## src/rtl/reset_sequencer.sv

```systemverilog
// Staged reset release: after the last rst/restart edge all channels are held,
// then released one by one in ascending order, and done flags the end of the sequence.
module reset_sequencer #(
  parameter int CHANNELS     = 4,
  parameter int HOLD_CYCLES  = 8,
  parameter int GAP_CYCLES   = 2,
  parameter int ACTIVE_LEVEL = 1
) (
  input  logic                clk,
  input  logic                rst,
  input  logic                restart,
  output logic [CHANNELS-1:0] rst_out,
  output logic                done,
  output logic [1:0]          state_o
);

  localparam int MAX_CNT = (HOLD_CYCLES > GAP_CYCLES) ? HOLD_CYCLES : GAP_CYCLES;
  localparam int CW      = (MAX_CNT >= 1) ? $clog2(MAX_CNT + 1) : 1;
  localparam int IW      = (CHANNELS > 1) ? $clog2(CHANNELS) : 1;
  localparam logic ACT   = (ACTIVE_LEVEL != 0);

  if (CHANNELS < 1 || CHANNELS > 16) begin : g_bad_channels
    $error("reset_sequencer: CHANNELS must be in 1..16");
  end
  if (HOLD_CYCLES < 1) begin : g_bad_hold
    $error("reset_sequencer: HOLD_CYCLES must be >= 1");
  end
  if (GAP_CYCLES < 1) begin : g_bad_gap
    $error("reset_sequencer: GAP_CYCLES must be >= 1");
  end
  if (ACTIVE_LEVEL != 0 && ACTIVE_LEVEL != 1) begin : g_bad_level
    $error("reset_sequencer: ACTIVE_LEVEL must be 0 or 1");
  end

  typedef enum logic [1:0] {
    S_HOLD    = 2'd0,
    S_RELEASE = 2'd1,
    S_DONE    = 2'd2
  } state_t;

  state_t              state_q;
  logic [CW-1:0]       cnt_q;
  logic [IW-1:0]       idx_q;
  logic [CHANNELS-1:0] rst_out_q;
  logic                done_q;

  // cnt_q counts edges since the last trigger (HOLD) or since the previous release (RELEASE).
  always_ff @(posedge clk) begin
    if (rst || restart) begin
      state_q   <= S_HOLD;
      cnt_q     <= '0;
      idx_q     <= '0;
      rst_out_q <= {CHANNELS{ACT}};
      done_q    <= 1'b0;
    end else begin
      case (state_q)
        S_HOLD: begin
          if (cnt_q == CW'(HOLD_CYCLES - 1)) begin
            rst_out_q[0] <= ~ACT;
            cnt_q        <= '0;
            if (CHANNELS == 1) begin
              state_q <= S_DONE;
              done_q  <= 1'b1;
            end else begin
              state_q <= S_RELEASE;
              idx_q   <= IW'(1);
            end
          end else begin
            cnt_q <= cnt_q + CW'(1);
          end
        end
        S_RELEASE: begin
          if (cnt_q == CW'(GAP_CYCLES - 1)) begin
            rst_out_q[idx_q] <= ~ACT;
            cnt_q            <= '0;
            if (idx_q == IW'(CHANNELS - 1)) begin
              state_q <= S_DONE;
              done_q  <= 1'b1;
            end else begin
              idx_q <= idx_q + IW'(1);
            end
          end else begin
            cnt_q <= cnt_q + CW'(1);
          end
        end
        S_DONE: begin
          state_q <= S_DONE;
        end
        default: begin
          state_q   <= S_HOLD;
          cnt_q     <= '0;
          idx_q     <= '0;
          rst_out_q <= {CHANNELS{ACT}};
          done_q    <= 1'b0;
        end
      endcase
    end
  end

  assign rst_out = rst_out_q;
  assign done    = done_q;
  assign state_o = state_q;

endmodule

```

## config.mk

```make
export PLATFORM = asap7
export DESIGN_NAME = reset_sequencer
export DESIGN_NICKNAME = d
export VERILOG_FILES = /design/src/rtl/reset_sequencer.sv
export SDC_FILE = /design/constraint.sdc
export NUM_CORES = 1
export LEC_CHECK = 0
export ABC_AREA = 1
export ABC_CLOCK_PERIOD_IN_PS = 410
export BUFFER_PORTS_ARGS = -buffer_cell BUFx3_ASAP7_75t_R
export CAP_MARGIN = 20
export CORE_UTILIZATION = 35
export CORNER = BC
export CTS_CLUSTER_DIAMETER = 25
export DETAILED_ROUTE_END_ITERATION = 6
export PLACE_DENSITY = 0.5
export RECOVER_POWER = 25
export SLEW_MARGIN = 20
export SYNTH_ARGS = -nofsm -noshare
export SYNTH_HDL_FRONTEND = slang
export SYNTH_SLANG_ARGS = --single-unit
```

## constraint.sdc

```tcl
# times in ps, capacitances in fF
create_clock -name clk -period 410 [get_ports clk]
set_input_delay 123 -clock clk [delete_from_list [all_inputs] [get_ports clk]]
set_output_delay 123 -clock clk [all_outputs]
set_load 1 [all_outputs]
```

Yosys cells after proc, flatten, opt, wreduce, memory -nomap -nowiden
Cells that the tools add are included.

word-level totals
  input bits = 3
  flip-flop bits (word level) = 13
  output and inout bits = 7

operators by class
  bitwise operators = 4
  equality and inequality tests = 9
  reductions and logical operators = 9
  muxes and demuxes = 19
  add/sub/neg operators = 2
  magnitude comparators = 2

operators with widths
  cell                   number
  $mux W4                3
  $pmux W2 S3            2
  $pmux W4 S3            1
  $mux W2                5
  $reduce_and A3 Y1      3
  $ne A2 B2 Y1 const B   4
  $pmux W3 S2            1
  $add A4 B1 Y4 const B  1
  $and A4 B4 Y4          1
  $eq A2 B2 Y1 const B   2
  $eq A4 B1 Y1 const B   1
  $eq A4 B3 Y1 const B   1
  $mux W1                4
  $not A4 Y4             1
  $reduce_and A4 Y1      1
  $lt A2 B3 Y1 const B   1
  $pmux W1 S3            1
  $add A2 B1 Y2 const B  1
  $demux W1 S2           1
  $eq A2 B1 Y1 const B   1
  $ge A2 B1 Y1 const B   1
  $logic_not A2 Y1       1
  $not A1 Y1             2
  $pmux W1 S2            1
  4 further kinds        4

Depth between registers and ports, before layout
Gate-level depths: netlist of run 1.

  word-level depth = 8
  gate-level depth with buffers = 7

Worst setup path before layout of run 1
OpenSTA, ideal clock, no wires.

  path kind = input -> register
  from = input port rst
  to = register idx_q[1]
  buffers on the path = 1
  setup slack = 202.4 ps
  cell stages on the path = 5
  setup time = 15.2 ps
  arrival time = 192.4 ps
  cell sequence = NOR2x1 OA21x2 BUFx2 NAND3x1 AOI21x1

between the ends
  word-level cells in the longest chain between the ends = 1

RTL lines
  element               RTL line  text
  start, declared       10        input logic rst,
  $logic_or A1 B1 Y1    49        if (rst || restart) begin
  end signal, assigned  80        idx_q <= idx_q + IW'(1);
  end, declared         43        logic [IW-1:0] idx_q;

Every way passes these cells.
A chain may end at the register's enable or synchronous reset.

Worst setup path after layout of run 1
  from = register state_q[1] (netlist: state_o[1])
  to = output port state_o[1]

RTL lines
  element                 RTL line  text
  start, declared         41        state_t state_q;
  start signal, assigned  50        state_q <= S_HOLD;
  start signal, assigned  62        state_q <= S_DONE;
  start signal, assigned  65        state_q <= S_RELEASE;
  end, declared           14        output logic [1:0] state_o

No word-level cell between the ends.

==> results.md, run 1 <==
* Most frequent cells after synthesis: 14 x NAND2x1, 13 x DFFHQNx1, 13 x INVx1, 11 x NOR2x1, 8 x OAI21x1
* Port bufs at 9
* Slew headroom at 78.4%
* Largest net degree at the start of global routing at 9
* Critical Path AT at 130 ps
* Via density at 5.24
* Area growth syn-to-layout at 17.8%
* Gate Count Post-Synth at 96
* Register area share after synthesis at 32.5%
* Area of the mapped netlist at 11.6 sq um
* Required time of the critical path at 287 ps
* Critical path endpoint category: primary output
* Hold buffer count at cts at 0
* Worst-margin pin slew at 69.2 ps
* Initial Util at 35.9%
* Cell taking the most area after synthesis: DFFHQNx1
* Max_cap viols at 0
* Hold/Removal Path Class: reg2reg
* NetSw at 0.0208 mW
* Hold WS at 35.4 ps
* Worst Skew at 2.45 ps
* CTS resizes at 0
* Switching share of power at 21.5%
* DR vias at 771
* DIE AREA at 60.4 sq um
* Worst setup SP type: flop
* Synth top area share at 32.5%
* Mapped Avg Cell Area at 0.121 sq um
* Comb power frac at 4.6%
* Final core utilization at 42.3%
* Min Tclk post-route at 253 ps
* Cell-internal power at 0.0758 mW
* Clock buffer count from CTS at 3
* Ports at 10
* RSZ-0062 raised after global routing: no
* # fillers at 166
* DR pass1 iterations at 2
* # diodes at 0
* Crit Path Max Fanout at 6
* Core ar. at 32.5 sq um
* Final period utilization at 61.7%
* H-Tree Depth at 1
* Clk slew on worst S/H paths at 20 ps
* Max Root-Sink Buffers at 2
* CTS tree: done
* Fraction of power consumed by sequential logic at 50.3%
* Iteration-0 DRC count of the detailed router at 15
* Setup repair bufs after CTS at 0
* Clock power frac at 45.1%
* Async SR Flop Fraction at 0%
* Setup CP Type: reg2out
* Fmax at 3950 MHz
* Die height at 7.77 um
* Status: completed
* Post-Route WL at 194 um
* Clock sinks at 13
* Synth area leaders: DFFHQNx1 33%, NAND2x1 11%, NOR2x1 8.3%, OAI21x1 8.0%, AOI21x1 6.0%
* Fin. max-slew vios at 0
* # setup viols final at 0
* Yosys reg bits at 13
* Hold Violations, Final at 0
* FP Rows at 21
* Ys flop type: DFFHQNx1
* WL per Instance at 1.32 um
* Clock latency on the worst-skew pair at 32 ps
* Net count after synthesis at 99
* Hpwl dp at 158 um
* First-pass GRT wire length at 331 um
* Antenna Nets Post-Route at 0
* Power density over the cells at 7040 mW/mm^2
* GRT Resource Usage Total at 4.47%
* VDD IR max at 0.00343 V
* Setup_tns at 0 ps
* Leakage power at 8.55 nW
* Final nets at 109
* Clock Tree Root: BUFx2
* Yosys cell types at 24
* Layout cell share with drive strength beyond 1 at 24.8%
* Synth Warn # at 1
* Die X at 7.77 um
* GPL Wtd Cong at 0.477
* Most instantiated library cell after synthesis: NAND2x1
* Gr ovfl total at 0
* Number of global-route vias before repair at 720
* DRC viols at 0
==> per-stage QoR <==
| step | area (sq um) | total power, mW | worst slack, ps | cells |
|---|---|---|---|---|
| final | 13.7 | 0.0966 | 157 | 147 |
| after global routing | 13.7 | 0.0985 | 152 | 147 |
| after CTS | 13.7 | 0.0974 | 157 | 147 |
| after detailed placement | 13.3 | 0.0551 | 194 | 143 |
| after global placement | 13.3 | 0.0551 | 196 | 143 |
| after floorplan | 11.6 | 0.0545 | 202 | 96 |
==> worst max-delay path, cell delays in order, from the launching register on <==
cell and delay [ps]:
DFFHQNx1 65, INVx6 16, BUFx3 16
==> final timing paths <==
check | startpoint | endpoint | slack [ps] | cells after the start
worst max-delay path | state_o[1]$_SDFFE_PP0P_ | state_o[1] | 157 | 2
worst min-delay path | rst_out[1]$_SDFFE_PP1P_ | rst_out[1]$_SDFFE_PP1P_ | 35 | 1
worst max register to register | state_o[0]$_SDFFE_PP0P_ | idx_q[0]$_SDFFE_PP0P_ | 242 | 6
worst min register to register | rst_out[1]$_SDFFE_PP1P_ | rst_out[1]$_SDFFE_PP1P_ | 35 | 1
==> routing by layer <==
layer / track usage, % / wire (um) / vias up
M1: - / - / 322
M2: 10.4 / 88 / 414
M3: 7.97 / 86 / 27
M4: 1.75 / 13 / 8
M5: 1.96 / 6 / 0
M6: 0 / 0 / 0
M7: 0 / 0 / -
==> logic make-up after synthesis <==
| logic type | share of synthesized area, % |
|---|---|
| buffers and inverters | 10.5 |
| and+or+nand+nor | 32.7 |
| AOI/OAI and AO/OA | 24.3 |
| DFF | 32.5 |
==> power by group through the flow <==
| stage | clock network (mW) | logic, mW | registers, mW |
|---|---|---|---|
| 2_1_floorplan | 0 | 0.00450 | 0.0500 |
| 3_5_place_dp | 0 | 0.00458 | 0.0505 |
| 3_3_place_gp | 0 | 0.00460 | 0.0505 |
| 5_1_grt | 0.0451 | 0.00474 | 0.0486 |
| 4_1_cts | 0.0442 | 0.00460 | 0.0486 |
| 6_report | 0.0436 | 0.00447 | 0.0486 |
==> area by class of cell <==
| class | count | area [sq um] | area share, % |
|---|---|---|---|
| flip-flops and latches | 13 | 3.79 | 27.6 |
| inverters | 16 | 0.846 | 6.16 |
| repair buffers | 9 | 0.773 | 5.63 |
| clock buffers | 4 | 0.452 | 3.29 |
| multi-input cells | 63 | 6.63 | 48.4 |
| well taps | 42 | 1.22 | 8.93 |
==> sequential cells by signal, indices dropped and copies added (netlist names) <==
signal,cells
done,1
idx_q,2
rst_out,4
state_o,2
cnt_q,4
==> layout by cell type (no fill, tap or decap) <==
master,synthesis,layout
AND2x2,2,2
AND3x1,3,3
AO21x1,4,4
AOI211x1,1,1
AOI21x1,6,6
AOI22x1,1,1
BUFx12,0,1
BUFx2,2,4
BUFx3,1,8
DFFHQNx1,13,13
INVx1,13,13
INVx2,1,1
INVx5,1,1
INVx6,1,1
NAND2x1,14,14
NAND2x2,1,1
NAND3x1,2,2
NOR2x1,11,11
NOR2x2,2,2
NOR3x1,2,2
OA211x2,1,1
OA21x2,4,4
OAI21x1,8,8
OR4x1,1,1
No activity file was read; power rests on OpenSTA's default activity.
==> run 2, diff against run 1 <==
- ABC_CLOCK_PERIOD_IN_PS: 410 -> 246
- clock period: 410 -> 246 ps (I/O delays scaled with it)
==> run 2 against run 1 <==
Against the previous run: critical path depth is the same; final cell count is the same; non-clock buffer count is the same; wire length is the same; highest routed layer unchanged.
==> results.md, run 2 (synthesis gave the netlist of run 1 again) <==
* Hpwl dp at 156 um
* R2R setup slack at 71 ps
* Initial Util at 35.9%
* Die X at 7.77 um
* Max_cap viols at 0
* FP Rows at 21
* Slew headroom at 80.5%
* RSZ-0062 raised after global routing: no
* Leakage power at 8.50 nW
* First-pass GRT wire length at 333 um
* Required time of the critical path at 172 ps
* Final nets at 109
* Post-Route WL at 194 um
* Clock Tree Root: BUFx2
* CTS tree: done
* Fin. max-slew vios at 0
* Setup CP Type: reg2out
* Clk slew on worst S/H paths at 20 ps
* Gr ovfl total at 0
* Clock latency on the worst-skew pair at 32 ps
* Worst setup SP type: flop
* Final period utilization at 80.6%
* CP max stage delay at 62 ps
* NetSw at 0.0350 mW
* Fmax at 5040 MHz
* Worst hold path depth at 1
* Setup ws final at 47.7 ps
* Placed Area at 13.3 sq um
* # diodes at 0
* Setup repair bufs after CTS at 0
* Status: completed
* H-Tree Depth at 1
* Crit-path cells: INVx6 -> BUFx3
* Critical path's slowest cell: DFFHQNx1
* Cell-internal power at 0.126 mW
* Most common cell after layout, fill and taps aside: NAND2x1
* Final core utilization at 42.0%
* Clock power frac at 45.2%
* Iteration-0 DRC count of the detailed router at 8
* # setup viols final at 0
* Number of global-route vias before repair at 744
* Dpl ws at 80.0 ps
* Dpl cells at 143
* Max Root-Sink Buffers at 2
* Hold buffer count at cts at 0
* Power density over the cells at 11900 mW/mm^2
* Critical Path AT at 125 ps
* Clock buffer count from CTS at 3
* VDD IR max at 0.00386 V
* Comb power frac at 4.7%
* Die height at 7.77 um
* Ports at 10
* Critical path endpoint category: primary output
* Hold WS at 35.1 ps
* Worst-margin pin slew at 62.5 ps
* Reg2reg path depth at 5
* DIE AREA at 60.4 sq um
* GRT Resource Usage Total at 4.47%
* Switching share of power at 21.6%
* Setup_tns at 0 ps
* GPL Wtd Cong at 0.477
* DR pass1 iterations at 2
* Fraction of power consumed by sequential logic at 50.1%
* Crit Path Max Fanout at 6
* DRC viols at 0
* Largest net degree at the start of global routing at 9
* Area growth syn-to-layout at 16.9%
* WL per Instance at 1.32 um
* Worst Skew at 2.34 ps
* CTS resizes at 0
* Min Tclk post-route at 198 ps
* Post-route cell area at 13.6 sq um
* Layout cell share with drive strength beyond 1 at 22.9%
* Most frequent cells in the layout: 14 x NAND2x1, 13 x INVx1, 13 x NOR2x1, 13 x DFFHQNx1, 9 x BUFx3
* Antenna Nets Post-Route at 0
* Clock sinks at 13
* Total chip power at 0.161 mW
* Hold/Removal Path Class: reg2reg
* Core ar. at 32.5 sq um
* Hold Violations, Final at 0
* DR vias at 775
* Via density at 5.27
* Port bufs at 9
* Post-Layout Cell Count at 147
==> run 2: cell type report <==
cell class              count  area [sq um]
inverters                  16         0.846
clock buffers               4         0.452
multi-input cells          63          6.52
flip-flops and latches     13          3.79
fillers                   173          18.8
well taps                  42          1.22
repair buffers              9         0.787
==> run 2: final timing paths <==
kind	from	end
hold / removal	rst_out[2]$_SDFFE_PP1P_	rst_out[2]$_SDFFE_PP1P_
setup reg to reg	state_o[1]$_SDFFE_PP0P_	idx_q[0]$_SDFFE_PP0P_
hold reg to reg	rst_out[2]$_SDFFE_PP1P_	rst_out[2]$_SDFFE_PP1P_
setup / recovery	state_o[1]$_SDFFE_PP0P_	state_o[1]
==> run 2: power groups by stage <==
stage / Clock, mW / Sequential, mW / Combinational, mW
floorplan: 0 / 0.0833 / 0.00749
global placement: 0 / 0.0841 / 0.00763
detailed placement: 0 / 0.0842 / 0.00759
CTS: 0.0736 / 0.0810 / 0.00761
global route: 0.0758 / 0.0810 / 0.00797
finish: 0.0730 / 0.0810 / 0.00753
==> run 2: metal layers <==
metal | wire, um | vias up | track usage [%] | part of all wire (%)
M1 | - | 322 | - | -
M2 | 81 | 402 | 10.4 | 42
M3 | 82 | 41 | 7.76 | 42
M4 | 21 | 10 | 1.96 | 11
M5 | 8 | 0 | 1.96 | 4.1
M6 | 0 | 0 | 0 | 0
M7 | 0 | - | 0 | 0
==> run 2: critical path, delay by kind of cell, from the launching register on <==
family | cells | cell delay [ps]
buf+inv | 2 | 29
flops | 1 | 62
==> run 3, diff against run 2 <==
- ABC_AREA: 1 -> 0
- ABC_CLOCK_PERIOD_IN_PS: 246 -> 161
- PLACE_DENSITY: 0.5 -> 0.53
- clock period: 246 -> 161 ps (I/O delays scaled with it)
==> run 3 against run 2 <==
Against the previous run: setup slack got worse by 43 ps; largest power group unchanged; highest routed layer unchanged; core utilization increased by 4.3 points; non-clock buffer count increased by 8; sequential cell count unchanged; clock-buffer cell count unchanged.
==> results.md, run 3 <==
* Setup_tns at 0 ps
* # fillers at 134
* GPL Wtd Cong at 0.467
* Fmax at 6380 MHz
* FF+latch area at 3.82 sq um
* Fin. max-slew vios at 0
* Stages on worst setup path at 5
* Critical Path AT at 179 ps
* Synth area leaders: DFFHQNx1 39%, AO21x1 6.3%, AOI211x1 5.4%, OA21x2 5.2%, INVx1 4.9%
* Gate Count Post-Synth at 75
* Final nets at 98
* Port bufs at 9
* CTS tree: done
* XOR/XNOR share of the synthesized area at 1.64%
* Most frequent cells after synthesis: 13 x DFFHQNx1, 11 x INVx1, 7 x AO21x1, 5 x OA21x2
* H-Tree Depth at 1
* Multi-input logic area at 5.18 sq um
* Clock sinks at 13
* Power density over the cells at 17000 mW/mm^2
* Crit-path leading delay family: flip-flops
* First-pass GRT wire length at 294 um
* Most frequent cells in the layout: 15 x BUFx3, 11 x DFFHQNx1, 10 x INVx1
* CP max stage delay at 49 ps
* Hold Violations, Final at 0
* DRC viols at 0
* FP Rows at 19
* Total chip power at 0.212 mW
* Area of the mapped netlist at 9.75 sq um
* Largest family of logic cells by synthesized area: compound AO/OA/AOI/OAI gates
* Critical path's slowest cell: DFFHQNx2
* Post-Route WL at 169 um
* Crit-path cells: BUFx3 -> BUFx3 -> OR3x1 -> AO32x1 -> AOI211x1
* Net count after synthesis at 78
* Clock buffer count from CTS at 3
* Ports at 10
* Final period utilization at 97.3%
* Hold/Removal Path Class: reg2reg
* Worst-margin pin slew at 39.4 ps
* Yosys cell types at 24
* GRT Resource Usage Total at 4.56%
* Clk slew on worst S/H paths at 18 ps
* Yosys reg bits at 13
* Hold WS at 35.6 ps
* Ys flop type: DFFHQNx1
* DIE AREA at 53.0 sq um
* Most common cell after layout, fill and taps aside: BUFx3
* Initial Util at 36.3%
* Hpwl dp at 129 um
* Hold buffer count at cts at 0
* # setup viols final at 0
* Dpl ws at 7.13 ps
* Adder-Cell Fraction of Synth Area at 0%
* WL per Instance at 1.28 um
* Synth Warn # at 1
* Max Root-Sink Buffers at 2
* Largest net degree at the start of global routing at 9
* DR pass1 iterations at 2
* Number of global-route vias before repair at 709
* Worst Skew at 1.92 ps
* Clock latency on the worst-skew pair at 31 ps
* Synth top area share at 38.9%
* Post-synthesis simple-gate area fraction at 22.3%
* Worst setup SP type: flop
* Core ar. at 26.9 sq um
* Min Tclk post-route at 157 ps
* Mapped Avg Cell Area at 0.130 sq um
* Status: completed
* Crit Path Max Fanout at 6
* Reg2reg path depth at 5
* # diodes at 0
* Critical path endpoint category: flop
* Setup ws final at 4.37 ps
* R2R setup slack at 4 ps
* Compound-Gate Fraction of Synth Area at 29.1%
* Area growth syn-to-layout at 27.5%
* Iteration-0 DRC count of the detailed router at 17
* Worst hold path depth at 1
* Worst Path Buf+Inv at 2
* Final core utilization at 46.3%
* Die X at 7.28 um
* RSZ-0062 raised after global routing: no
* Required time of the critical path at 183 ps
* Setup CP Type: reg2reg
* Slew headroom at 87.7%
* Max_cap viols at 0
* Clock Tree Root: BUFx2
* Via density at 5.46
* Most instantiated library cell after synthesis: DFFHQNx1
* DR vias at 721
* Leakage power at 8.43 nW
* Async SR Flop Fraction at 0%
* VDD IR max at 0.00615 V
* Gr ovfl total at 0
* Layout cell share with drive strength beyond 1 at 44.7%
* Antenna Nets Post-Route at 0
* Die height at 7.28 um
* Register area share after synthesis at 38.9%
* Cell taking the most area after synthesis: DFFHQNx1
* Most common cell on crit path: BUFx3
run 3: cell count changes after synthesis, moves of 3 or more:
cell,change
NAND2x1,-12
NOR2x1,-8
AOI21x1,-5
OAI21x1,-4
AO21x1,+3
OR3x1,+3
run 3: layout make-up:
cell class | instances | area share [%]
sequential | 13 | 30.7
clock buffer | 4 | 2.34
timing repair buffer | 17 | 11.7
inverter | 12 | 4.69
multi-input combinational | 48 | 41.6
tap | 38 | 8.91
run 3: layer usage:
metal / global-route usage, % / vias up / wire length, um
M3: 8.88 / 40 / 79
M2: 9.22 / 380 / 64
M5: 2.08 / 0 / 5
M6: 0 / 0 / 0
M7: 0 / - / 0
M4: 2.27 / 6 / 19
M1: - / 295 / -
run 3: repair_timing:
action | 4_1_cts | 5_1_grt
endpoints found under the setup margin | 2 | 1
setup buffers | 4 | 0
resized for setup | 5 | 0
run 3: kinds of logic after synthesis:
logic type             count (synthesis)
buffers and inverters                 14
flip-flops                            13
AO/OA/AOI/OAI                         25
XOR/XNOR                               1
AND/OR/NAND/NOR                       22
run 3: final timing paths:
path	from	end
worst max register to register	state_o[0]$_SDFFE_PP0P_	state_o[1]$_SDFFE_PP0P_
worst min-delay path	rst_out[0]$_SDFFE_PP1P_	rst_out[0]$_SDFFE_PP1P_
worst max-delay path	state_o[0]$_SDFFE_PP0P_	state_o[1]$_SDFFE_PP0P_
worst min register to register	rst_out[0]$_SDFFE_PP1P_	rst_out[0]$_SDFFE_PP1P_
run 3: metrics by stage:
stage / cells / instance area, sq um
after floorplan: 75 / 9.75
after CTS: 133 / 12.6
after global routing: 132 / 12.4
final: 132 / 12.4
after global placement: 125 / 11.9
after detailed placement: 125 / 11.9
run 3: worst reg2reg max path, delay by kind of cell (launching register included):
kind / cells / stage delay [ps]
buffers and inverters: 2 / 37
AOI/OAI and AO/OA: 2 / 37
DFF: 1 / 49
and+or+nand+nor: 1 / 25
run 3: where the power goes:
group	total (mW)	internal [mW]	switching, mW
Combinational	0.0152	0.00647	0.00876
Clock	0.0739	0.0331	0.0409
Sequential	0.123	0.122	0.000791
Total	0.212	0.162	0.0504
